==> config.mk <==
export PLATFORM = asap7
export DESIGN_NAME = cmd_resp_rx
export DESIGN_NICKNAME = d
export VERILOG_FILES = /design/src/rtl/cmd_resp_rx_pkg.sv /design/src/rtl/cmd_resp_rx_crc7_ser.sv /design/src/rtl/cmd_resp_rx.sv
export SDC_FILE = /design/constraint.sdc
export NUM_CORES = 1
export LEC_CHECK = 0
export ABC_AREA = 1
export ABC_CLOCK_PERIOD_IN_PS = 290
export BUFFER_PORTS_ARGS = -buffer_cell BUFx2_ASAP7_75t_R
export CORE_ASPECT_RATIO = 0.75
export CORE_MARGIN = 1
export CORE_UTILIZATION = 33
export CORNER = TC
export DETAILED_ROUTE_END_ITERATION = 16
export GPL_ROUTABILITY_DRIVEN = 0
export PLACE_DENSITY = 0.64
export SLEW_MARGIN = 40
export SYNTH_ARGS = -nofsm -noshare
export SYNTH_HDL_FRONTEND = slang
export SYNTH_HIERARCHICAL = 1
export SYNTH_MINIMUM_KEEP_SIZE = 0
export SYNTH_SLANG_ARGS = --single-unit
==> constraint.sdc <==
# times in ps, capacitances in fF
create_clock -name clk -period 290 [get_ports clk]
set_clock_uncertainty 10 [all_clocks]
set_input_delay 29 -clock clk [delete_from_list [all_inputs] [get_ports clk]]
set_output_delay 29 -clock clk [all_outputs]
set_load 1 [all_outputs]
==> src/rtl/cmd_resp_rx_pkg.sv <==
// Shared definitions for the SD CMD-line 48-bit response receiver:
// FSM states, frame bit positions and the CRC7 generator polynomial.
package cmd_resp_rx_pkg;

   typedef enum logic [2:0] {
      IDLE       = 3'd0,
      WAIT_START = 3'd1,
      SHIFT      = 3'd2,
      CHECK      = 3'd3,
      BUSY       = 3'd4,
      DONE       = 3'd5
   } rx_state_t;

   localparam int unsigned RESP_BITS = 48;
   localparam int unsigned IDX_LAST  = 7;
   localparam int unsigned CRC_FIRST = 40;
   localparam int unsigned END_BIT   = 47;
   localparam int unsigned BIT_W     = $clog2(RESP_BITS);

   // x^7 + x^3 + 1
   localparam logic [6:0] CRC7_POLY = 7'h09;

endpackage

==> src/rtl/cmd_resp_rx_crc7_ser.sv <==
// Serial CRC7, MSB first. clr zeroes the register; clr together with en
// restarts the CRC with bit_in as its first bit.
module crc7_ser
   import cmd_resp_rx_pkg::*;
(
   input  logic       clk,
   input  logic       reset,
   input  logic       clr,
   input  logic       en,
   input  logic       bit_in,
   output logic [6:0] crc
);

   logic [6:0] base;
   logic [6:0] crc_d;
   logic       fb;

   always_comb begin
      base  = clr ? 7'h00 : crc;
      fb    = bit_in ^ base[6];
      crc_d = {base[5:0], 1'b0} ^ (fb ? CRC7_POLY : 7'h00);
   end

   always_ff @(posedge clk or negedge reset) begin
      if (!reset)   crc <= 7'h00;
      else if (en)  crc <= crc_d;
      else if (clr) crc <= 7'h00;
   end

endmodule

==> src/rtl/cmd_resp_rx.sv <==
// SD CMD-line receiver for 48-bit responses (R1/R1b/R6/R7): waits for the
// start bit, captures index/argument/CRC7, checks the frame, tracks R1b busy.
module cmd_resp_rx
   import cmd_resp_rx_pkg::*;
#(
   parameter int unsigned NCR_MAX  = 64,
   parameter int unsigned BUSY_MAX = 65535,
   parameter int unsigned BUSY_W   = 16
)(
   input  logic        clk,
   input  logic        reset,
   input  logic        cmd_in,
   input  logic        dat0_in,
   input  logic        arm,
   input  logic        busy_chk,
   input  logic [7:0]  cmdn,
   output logic        rx_busy,
   output logic        done,
   output logic [5:0]  resp_index,
   output logic [31:0] resp_arg,
   output logic        crc_err,
   output logic        idx_err,
   output logic        frame_err,
   output logic        timeout
);

   localparam int unsigned NCR_W = $clog2(NCR_MAX + 1);

   rx_state_t         state_q, state_d;
   logic [5:0]        cmd_idx_q, cmd_idx_d;
   logic              busy_chk_q, busy_chk_d;
   logic [NCR_W-1:0]  ncr_q, ncr_d;
   logic [BUSY_W-1:0] busy_cnt_q, busy_cnt_d;
   logic [BIT_W-1:0]  bit_q, bit_d;
   logic [6:0]        rx_crc_q, rx_crc_d;
   logic              rx_busy_d, done_d;
   logic [5:0]        resp_index_d;
   logic [31:0]       resp_arg_d;
   logic              crc_err_d, idx_err_d, frame_err_d, timeout_d;
   logic              crc_clr, crc_en;
   logic [6:0]        crc_calc;

   // Only the 6-bit index is compared; the 0x40 marker bits carry no information.
   logic unused_cmdn_hi;
   assign unused_cmdn_hi = ^cmdn[7:6];

   crc7_ser u_crc7 (
      .clk    (clk),
      .reset  (reset),
      .clr    (crc_clr),
      .en     (crc_en),
      .bit_in (cmd_in),
      .crc    (crc_calc)
   );

   always_comb begin
      state_d      = state_q;
      cmd_idx_d    = cmd_idx_q;
      busy_chk_d   = busy_chk_q;
      ncr_d        = ncr_q;
      busy_cnt_d   = busy_cnt_q;
      bit_d        = bit_q;
      rx_crc_d     = rx_crc_q;
      resp_index_d = resp_index;
      resp_arg_d   = resp_arg;
      crc_err_d    = crc_err;
      idx_err_d    = idx_err;
      frame_err_d  = frame_err;
      timeout_d    = timeout;
      crc_clr      = 1'b0;
      crc_en       = 1'b0;

      case (state_q)
         IDLE: begin
            if (arm) begin
               cmd_idx_d    = cmdn[5:0];
               busy_chk_d   = busy_chk;
               crc_err_d    = 1'b0;
               idx_err_d    = 1'b0;
               frame_err_d  = 1'b0;
               timeout_d    = 1'b0;
               resp_index_d = 6'h00;
               resp_arg_d   = 32'h0;
               ncr_d        = '0;
               state_d      = WAIT_START;
            end
         end
         WAIT_START: begin
            if (!cmd_in) begin
               crc_clr = 1'b1;
               crc_en  = 1'b1;
               bit_d   = BIT_W'(1);
               state_d = SHIFT;
            end else begin
               ncr_d = ncr_q + NCR_W'(1);
               if (ncr_d == NCR_W'(NCR_MAX)) begin
                  timeout_d = 1'b1;
                  state_d   = DONE;
               end
            end
         end
         SHIFT: begin
            bit_d  = bit_q + BIT_W'(1);
            crc_en = (bit_q < BIT_W'(CRC_FIRST));
            if (bit_q == BIT_W'(1)) begin
               if (cmd_in) frame_err_d = 1'b1;
            end else if (bit_q <= BIT_W'(IDX_LAST)) begin
               resp_index_d = {resp_index[4:0], cmd_in};
            end else if (bit_q < BIT_W'(CRC_FIRST)) begin
               resp_arg_d = {resp_arg[30:0], cmd_in};
            end else if (bit_q < BIT_W'(END_BIT)) begin
               rx_crc_d = {rx_crc_q[5:0], cmd_in};
            end else begin
               if (!cmd_in) frame_err_d = 1'b1;
               state_d = CHECK;
            end
         end
         CHECK: begin
            crc_err_d  = (crc_calc != rx_crc_q);
            idx_err_d  = (resp_index != cmd_idx_q);
            busy_cnt_d = '0;
            state_d    = busy_chk_q ? BUSY : DONE;
         end
         BUSY: begin
            if (dat0_in) begin
               state_d = DONE;
            end else begin
               busy_cnt_d = busy_cnt_q + BUSY_W'(1);
               if (busy_cnt_d == BUSY_W'(BUSY_MAX)) begin
                  timeout_d = 1'b1;
                  state_d   = DONE;
               end
            end
         end
         DONE:    state_d = IDLE;
         default: state_d = IDLE;
      endcase

      done_d    = (state_d == DONE);
      rx_busy_d = (state_d != IDLE) && (state_d != DONE);
   end

   always_ff @(posedge clk or negedge reset) begin
      if (!reset) begin
         state_q    <= IDLE;
         cmd_idx_q  <= 6'h00;
         busy_chk_q <= 1'b0;
         ncr_q      <= '0;
         busy_cnt_q <= '0;
         bit_q      <= '0;
         rx_crc_q   <= 7'h00;
         rx_busy    <= 1'b0;
         done       <= 1'b0;
         resp_index <= 6'h00;
         resp_arg   <= 32'h0;
         crc_err    <= 1'b0;
         idx_err    <= 1'b0;
         frame_err  <= 1'b0;
         timeout    <= 1'b0;
      end else begin
         state_q    <= state_d;
         cmd_idx_q  <= cmd_idx_d;
         busy_chk_q <= busy_chk_d;
         ncr_q      <= ncr_d;
         busy_cnt_q <= busy_cnt_d;
         bit_q      <= bit_d;
         rx_crc_q   <= rx_crc_d;
         rx_busy    <= rx_busy_d;
         done       <= done_d;
         resp_index <= resp_index_d;
         resp_arg   <= resp_arg_d;
         crc_err    <= crc_err_d;
         idx_err    <= idx_err_d;
         frame_err  <= frame_err_d;
         timeout    <= timeout_d;
      end
   end

endmodule

==> flow_summary.toml, run 1 <==
[final_layout]
layout.cells.non_filler = 918
multiInputGateArea_sq_um = 34.3
seq_area_sq_um = 36.8
syn_to_final_growth_pct = 30.3
fillCellCount = 1174
drive_gt1_share_pct = 32.7
diodes = 0
num-nets-final = 831

[worst_setup_path]
start_kind = "flip-flop"
cp_max_fo = 5
end_kind = "flip-flop"
worst-setup-path-type = "flip-flop to flip-flop"
crit_arrival_ps = 357
crit_required_ps = 331

[logic_synthesis]
yosysUniqueCellTypes = 33
syn_area_per_cell_sq_um = 0.137
async_reset_ff_share_pct = 100
syn_area_sq_um = 77.0
ys_seq_area_share_pct = 47.8
synth-seq-cells = 97
synthTopCellsByArea = "DFFASRHQNx1 (48%), AO21x1 (7.3%), INVx1 (6.4%)"
yosysMostFrequentCell = "INVx1"
synth.top_cell.area_share_pct = 47.8
synth-main-ff-cell = "DFFASRHQNx1"
syn_inst = 561
yosysWarnings = 33
synth_area_leader_cell = "DFFASRHQNx1"
synth_common_cells = "INVx1 (113), DFFASRHQNx1 (97), AO21x1 (64)"

[detailed_routing]
drtIter0Drc = 129
remaining_drc_errors = 0
dr.pass1.iters = 4
final_antenna_net_count = 0
viasPerCell = 6.15
wl_per_cell_um = 1.71
vias = 5646
routed_wl_um = 1570

[placement]
place_inst = 854
dp_slack_ps = -25.2
io_buffer_count = 55
hpwl_um = 1140

[timing]
hold_ws_ps = 1.81
finalHoldViolCount = 0
drv_slew = 0
finalCriticalPeriod_ps = 316
max_freq_mhz = 3160
period_share_pct = 109
setup_ws_ps = -26.3
setup_violations = 35
slew_headroom_pct = 58.5
worst_pin_slew_ps = 133
rsz0062_at_grt = "true"
tns_ps = -357

[pwr]
power.density_nw_per_um2 = 14900
leakage_nw = 80.1
peakVddDrop_mv = 4.42

[floorplan]
num_rows = 48
start_util_pct = 33.7
ios = 58
design.core.area_sq_um = 228
die_x_um = 19.6
fp.dieH_um = 15.2
die_area_sq_um = 299

[global_routing]
overflow = 0
grt_pass1_vias = 4994
track_usage_pct = 6.55
grt_pass1_wl_um = 2500
grt_max_degree = 38

[cts]
htree_levels = 3
cts.clk_slew.worst_paths_ps = 30
cts_tree = "built"
clock-sinks = 97
clock_tree.root_cell = "BUFx4"
numCtsBuffers = 9
worstSkewPairLatency_ps = 68
clockBufferDepth = 2

[min_path]
hold_path.class = "input port to flip-flop"

[outcome]
violations = "negative setup slack"
status = "finished, violations left"

[flow_run]
cap_violations = 0
==> metal layers <==
metal	global-route usage (%)	wire length, um	up-vias
M7	0	0	-
M4	2.02	129	43
M5	1.51	38	0
M1	-	-	2203
M2	17.8	739	3145
M6	0	0	0
M3	11.0	661	255
==> metrics by stage <==
stage | util (%) | total power, W | instance area (sq um)
2_1_floorplan | - | 0.000981 | 81.8
3_3_place_gp | 40.8 | 0.00115 | 93.2
3_5_place_dp | 40.8 | 0.00115 | 93.2
4_1_cts | 43.3 | 0.00146 | 98.8
5_1_grt | 44.0 | 0.00156 | 100
6_report | 44.0 | 0.00149 | 100
==> worst paths after layout <==
path	startpoint	to	slack (ps)	cells after the start
max in group asynchronous	reset	resp_arg[30]	195	5
min in group asynchronous	reset	resp_arg[4]	14	5
hold / removal	dat0_in	done	2	5
hold reg to reg	ncr_q[6]	ncr_q[6]	47	1
setup reg to reg	busy_cnt_q[3]	rx_busy	-26	12
setup / recovery	busy_cnt_q[3]	rx_busy	-26	12
==> what timing repair did <==
| item | CTS | global route |
|---|---|---|
| cloned | 5 | 1 |
| pin swaps | 38 | 23 |
| endpoints found under the hold margin | 40 | 5 |
| resized for setup | 27 | 15 |
| setup buffers | 7 | 9 |
| setup endpoints to repair | 45 | 57 |
| hold buffers | 22 | 5 |
==> where the power goes <==
part	internal, W	switching [W]
sequential	0.000373	0.0000581
clock	0.0000698	0.000147
combinational	0.000413	0.000432
total	0.000856	0.000637
==> placed cells by master, fill, tap and decap left out, types with 4 or more instances in the layout <==
cell type / n
XNOR2x2: 11
NAND3x1: 4
BUFx4: 9
AOI21x1: 12
OA21x2: 12
INVx2: 6
OR3x1: 4
BUFx3: 65
INVx1: 104
NOR2x1: 44
AND3x1: 51
BUFx6f: 17
AO21x1: 64
INVx3: 7
AND2x2: 15
INVx4: 4
OAI21x1: 10
AO32x1: 11
NAND2x2: 7
DFFASRHQNx1: 97
TIEHIx1: 97
BUFx2: 81
NOR2x2: 15
NAND2x1: 38
AO22x1: 7
XOR2x2: 6
==> cell type report <==
| type | count | area share, % |
|---|---|---|
| well taps | 96 | 2.79 |
| repair buffers | 166 | 14.8 |
| clock inverters | 7 | 1.06 |
| clock buffers | 9 | 0.915 |
| flip-flops and latches | 97 | 36.6 |
| inverters | 116 | 5.35 |
| multi-input cells | 330 | 34.2 |
| tie cells | 97 | 4.23 |
==> critical path: stages (launching register included) <==
cell         delay [ps]
DFFASRHQNx1          76
NOR2x2               24
NAND2x2              24
NOR2x2               21
XOR2x2               42
NAND2x2              12
INVx2                 8
NAND2x1               9
NOR2x1               15
AOI21x1              12
OAI21x1              20
NAND2x2              13
NAND2x2              11
==> state kept, by name (all words and copies together) (netlist names) <==
| register | cells |
|---|---|
| busy_cnt_q | 16 |
| resp_index | 6 |
| done | 1 |
| frame_err | 1 |
| cmd_idx_q | 6 |
| busy_chk_q | 1 |
| idx_err | 1 |
| ncr_q | 7 |
| bit_q | 6 |
| rx_busy | 1 |
| crc_err | 1 |
| rx_crc_q | 7 |
| timeout | 1 |
| resp_arg | 32 |
| u_crc7/crc | 7 |
| state_q | 3 |
==> cells by family (layout without fill, tap and decap cells) <==
kind of cell / count (synthesis) / count (layout) / synth area share (%)
AND/OR/NAND/NOR: 187 / 187 / 23.2
other: 2 / 97 / 0.114
flip-flops: 97 / 97 / 47.8
buffers and inverters: 132 / 298 / 8.31
XOR/XNOR: 17 / 17 / 3.54
AO/OA/AOI/OAI: 126 / 126 / 17.1
Note: power is estimated with default switching activity, not from simulation.
==> run 2, diff against run 1 <==
--- a/config.mk
+++ b/config.mk
@@ -6,7 +6,7 @@
 export NUM_CORES = 1
 export LEC_CHECK = 0
 export ABC_AREA = 1
-export ABC_CLOCK_PERIOD_IN_PS = 290
+export ABC_CLOCK_PERIOD_IN_PS = 360
 export BUFFER_PORTS_ARGS = -buffer_cell BUFx2_ASAP7_75t_R
 export CORE_ASPECT_RATIO = 0.75
 export CORE_MARGIN = 1
@@ -14,8 +14,8 @@
 export CORNER = TC
 export DETAILED_ROUTE_END_ITERATION = 16
 export GPL_ROUTABILITY_DRIVEN = 0
-export PLACE_DENSITY = 0.64
-export SLEW_MARGIN = 40
+export PLACE_DENSITY = 0.63
+export SKIP_CTS_REPAIR_TIMING = 1
 export SYNTH_ARGS = -nofsm -noshare
 export SYNTH_HDL_FRONTEND = slang
 export SYNTH_HIERARCHICAL = 1
==> constraint.sdc (replaced) <==
# times in ps, capacitances in fF
create_clock -name clk -period 360 [get_ports clk]
set_clock_uncertainty 10 [all_clocks]
set_input_delay 36 -clock clk [delete_from_list [all_inputs] [get_ports clk]]
set_output_delay 36 -clock clk [all_outputs]
set_load 1 [all_outputs]
==> flow_summary.toml, run 2 (synthesis gave the netlist of run 1 again) <==
[global_routing]
track_usage_pct = 6.11
grt_pass1_vias = 4739
overflow = 0
grt_pass1_wl_um = 2370
grt_max_degree = 74

[timing]
tns_ps = 0
rsz0062_at_grt = "false"
worst_pin_slew_ps = 117
period_share_pct = 96.1
max_freq_mhz = 2890
finalCriticalPeriod_ps = 346
finalHoldViolCount = 0
slew_headroom_pct = 63.5
setup_violations = 0
drv_slew = 0

[final_layout]
layout_commonest_cell = "INVx1"
mostFrequentLayoutCells = "INVx1 (113), DFFASRHQNx1 (97), TIEHIx1 (97)"
syn_to_final_growth_pct = 18.2
drive_gt1_share_pct = 23.3
layout.cells.non_filler = 838
fillCellCount = 1135
final_core_util_pct = 39.9
largest_reg_flops = 32
diodes = 0
stdcell_area_sq_um = 91.0
top_register = "resp_arg"
top_regs = "resp_arg (32), busy_cnt_q (16)"
num-nets-final = 752

[cts]
htree_levels = 3
clock_tree.root_cell = "BUFx4"
clockBufferDepth = 2
cts.clk_slew.worst_paths_ps = 28
numCtsBuffers = 9
worstSkewPairLatency_ps = 66
cts_tree = "built"
clock-sinks = 97

[min_path]
hold_path.class = "input port to flip-flop"
min-delay-start = "arm"
hold_depth = 3
holdPathEnd = "idx_err"

[floorplan]
start_util_pct = 33.7
die_area_sq_um = 299
num_rows = 48
ios = 58
design.core.area_sq_um = 228
fp.dieH_um = 15.2
die_x_um = 19.6

[placement]
dpl_cell_area_sq_um = 88.1
hpwl_um = 1070
place_inst = 805
io_buffer_count = 55

[worst_setup_path]
crit_required_ps = 398
crit_arrival_ps = 384
r2r_cells = 8
cp_max_fo = 31
timing.rr.end = "resp_arg[21]"
ff2ff_setup_slack_ps = 14
end_kind = "flip-flop"
worst-setup-path-type = "flip-flop to flip-flop"
reg2reg_from = "state_q[2]"
start_kind = "flip-flop"

[outcome]
status = "complete, no violations"

[detailed_routing]
final_antenna_net_count = 0
remaining_drc_errors = 0
routed_wl_um = 1450
viasPerCell = 6.40
dr.pass1.iters = 3
wl_per_cell_um = 1.72
vias = 5364
drtIter0Drc = 154

[pwr]
peakVddDrop_mv = 4.30
leakage_nw = 63.8
power.density_nw_per_um2 = 11100

[flow_run]
cap_violations = 0
-- run 2: changes by cell type in the layout (fill, tap and decap cells not counted), sizes merged --
cell	change
CKINVDC	-2
BUF	-77
INV	-1
-- run 2: worst max-delay path by stage --
stage,from,to,depth (start not counted)
2_1_floorplan,busy_cnt_q[7],rx_busy,12
3_3_place_gp,state_q[2],resp_arg[24],8
3_5_place_dp,state_q[2],resp_arg[21],8
4_1_cts,state_q[2],resp_arg[21],8
5_1_grt,state_q[2],resp_arg[21],8
6_report,state_q[2],resp_arg[21],8
-- run 2: critical path, stage by stage, from the launching register on --
cell	delay (ps)
DFFASRHQNx1	74
NAND2x1	33
NOR2x1	28
AND2x4	26
INVx1	18
AND2x2	32
NOR2x2	15
INVx2	51
AO21x1	34
-- run 2: cell type report --
class	instances	area (sq um)	area share, %
timing repair buffer	87	6.74	7.40
clock buffer	11	1.30	1.43
tap	96	2.80	3.08
multi-input combinational	330	33.7	37.1
tie	97	4.24	4.66
sequential	97	36.8	40.4
inverter	116	5.12	5.62
clock inverter	4	0.321	0.352
-- run 2: power breakdown --
| group | switching [W] | internal (W) | leakage (nW) | total, W |
|---|---|---|---|---|
| Combinational | 0.000292 | 0.000188 | 47.4 | 0.000480 |
| Sequential | 0.0000482 | 0.000300 | 14.4 | 0.000348 |
| Clock | 0.000108 | 0.0000714 | 1.98 | 0.000179 |
-- run 2: per-layer routing --
metal	GRT usage [%]	share of wire, %	vias to the layer above	wire length (um)
M1	-	-	2044	-
M2	16.1	47	3069	678
M3	10.7	44	206	640
M4	1.92	6.4	45	92
M5	1.31	2.4	0	34
M6	0	0	0	0
M7	0	0	-	0
-- run 2: per-stage QoR --
stage	hold WS, ps	power, W	setup slack, ps
final	4.91	0.00101	14.0
after global routing	3.86	0.00106	2.17
after CTS	-38.9	0.00101	13.8
after detailed placement	38.1	0.000833	18.6
after global placement	38.2	0.000831	25.0
after floorplan	4.84	0.000761	47.6
==> run 3, diff against run 2 <==
--- a/config.mk
+++ b/config.mk
@@ -6,7 +6,7 @@
 export NUM_CORES = 1
 export LEC_CHECK = 0
 export ABC_AREA = 1
-export ABC_CLOCK_PERIOD_IN_PS = 360
+export ABC_CLOCK_PERIOD_IN_PS = 420
 export BUFFER_PORTS_ARGS = -buffer_cell BUFx2_ASAP7_75t_R
 export CORE_ASPECT_RATIO = 0.75
 export CORE_MARGIN = 1
==> constraint.sdc (replaced) <==
# times in ps, capacitances in fF
create_clock -name clk -period 420 [get_ports clk]
set_clock_uncertainty 10 [all_clocks]
set_input_delay 42 -clock clk [delete_from_list [all_inputs] [get_ports clk]]
set_output_delay 42 -clock clk [all_outputs]
set_load 1 [all_outputs]
==> flow_summary.toml, run 3 (synthesis gave the netlist of run 1 again) <==
[final_layout]
mostFrequentLayoutCells = "INVx1 (113), DFFASRHQNx1 (97), TIEHIx1 (97)"
top_regs = "resp_arg (32), busy_cnt_q (16)"
num-nets-final = 743
layout_commonest_cell = "INVx1"
largest_reg_flops = 32
stdcell_area_sq_um = 90.9
diodes = 0
syn_to_final_growth_pct = 18.1
top_register = "resp_arg"
drive_gt1_share_pct = 22.5

[pwr]
leakage_nw = 62.3
peakVddDrop_mv = 3.79
power.density_nw_per_um2 = 9450
power.total_w = 0.000860

[global_routing]
grt_max_degree = 52
overflow = 0
grt_pass1_wl_um = 2280
track_usage_pct = 5.94
grt_pass1_vias = 4549

[timing]
finalCriticalPeriod_ps = 387
worst_pin_slew_ps = 161
max_freq_mhz = 2580
slew_headroom_pct = 49.8
tns_ps = 0
setup_violations = 0
rsz0062_at_grt = "false"
hold_ws_ps = 5.30
finalHoldViolCount = 0
period_share_pct = 92.2
drv_slew = 0

[worst_setup_path]
start_kind = "flip-flop"
cp_max_fo = 33
crit_chain = "INVx1 -> NOR2x1 -> AND2x4 -> INVx1 -> AND2x2 -> NOR2x2 -> BUFx3 -> AND3x1 -> AO21x1"
end_kind = "flip-flop"
slowest_stage = "DFFASRHQNx1"
crit_start = "state_q[1]"
worst-setup-path-type = "flip-flop to flip-flop"
path_common_cell = "INVx1"
path_delay_family = "simple AND/OR/NAND/NOR gates"
max_stage_delay_ps = 84
crit_required_ps = 462
ff2ff_setup_slack_ps = 33
crit_arrival_ps = 429
critPathBufInv = 3
reg2reg_from = "state_q[1]"

[cts]
cts.clk_slew.worst_paths_ps = 33
worstSkewPairLatency_ps = 69
numCtsBuffers = 9
clock_tree.root_cell = "BUFx4"
clock-sinks = 97
cts_tree = "built"
htree_levels = 3
clockBufferDepth = 2

[floorplan]
num_rows = 48
die_x_um = 19.6
fp.dieH_um = 15.2
ios = 58
design.core.area_sq_um = 228
die_area_sq_um = 299
start_util_pct = 33.7

[detailed_routing]
viasPerCell = 6.29
dr.pass1.iters = 4
wl_per_cell_um = 1.71
routed_wl_um = 1420
remaining_drc_errors = 0
final_antenna_net_count = 0
vias = 5222
drtIter0Drc = 129

[min_path]
min-delay-start = "arm"
hold_path.class = "input port to flip-flop"

[placement]
io_buffer_count = 55
hpwl_um = 1030
dpl_cell_area_sq_um = 87.2

[outcome]
status = "complete, no violations"

[flow_run]
cap_violations = 0
run 3: changes by cell type in the layout (fill, tap and decap cells not counted), sizes merged:
| cell | delta |
|---|---|
| CKINVDC | +3 |
| BUF | -11 |
run 3: layout make-up:
type,instances,area (sq um)
fillers,1117,137
flip-flops and latches,97,36.8
multi-input cells,330,33.7
repair buffers,78,5.89
inverters,116,5.12
tie cells,97,4.24
well taps,96,2.80
clock inverters,7,1.44
clock buffers,9,0.919
run 3: metrics by stage:
stage	instances	setup slack [ps]	util [%]
finish	830	32.6	39.9
global route	830	18.3	39.9
CTS	812	36.8	39.3
detailed placement	796	41.4	38.2
global placement	796	42.2	38.2
floorplan	656	108	-
run 3: worst min-delay path, cell delays in order:
cell	delay [ps]
BUFx2	19
AND2x4	29
AOI21x1	11
run 3: power by group:
part | internal [W] | leakage, nW | switching (W)
sequential | 0.000257 | 14.4 | 0.0000427
clock | 0.0000522 | 2.17 | 0.000111
combinational | 0.000152 | 45.8 | 0.000244
total | 0.000462 | 62.3 | 0.000398
run 3: per-layer routing:
layer	part of all wire [%]	wire length, um	global-route usage [%]	up-vias
M7	0	0	0	-
M6	0	0	0	0
M5	2.5	36	1.48	0
M4	8.0	114	2.13	46
M3	43	609	9.95	219
M2	46	660	15.8	2930
M1	-	-	-	2027
run 3: path summary, 6_finish.rpt:
check                                 end  depth (start not counted)
setup / recovery             resp_arg[24]                          9
hold / removal                    timeout                          3
setup reg to reg             resp_arg[24]                          9
hold reg to reg                   idx_err                          1
max in group asynchronous  busy_cnt_q[14]                          4
min in group asynchronous   u_crc7/crc[0]                          3
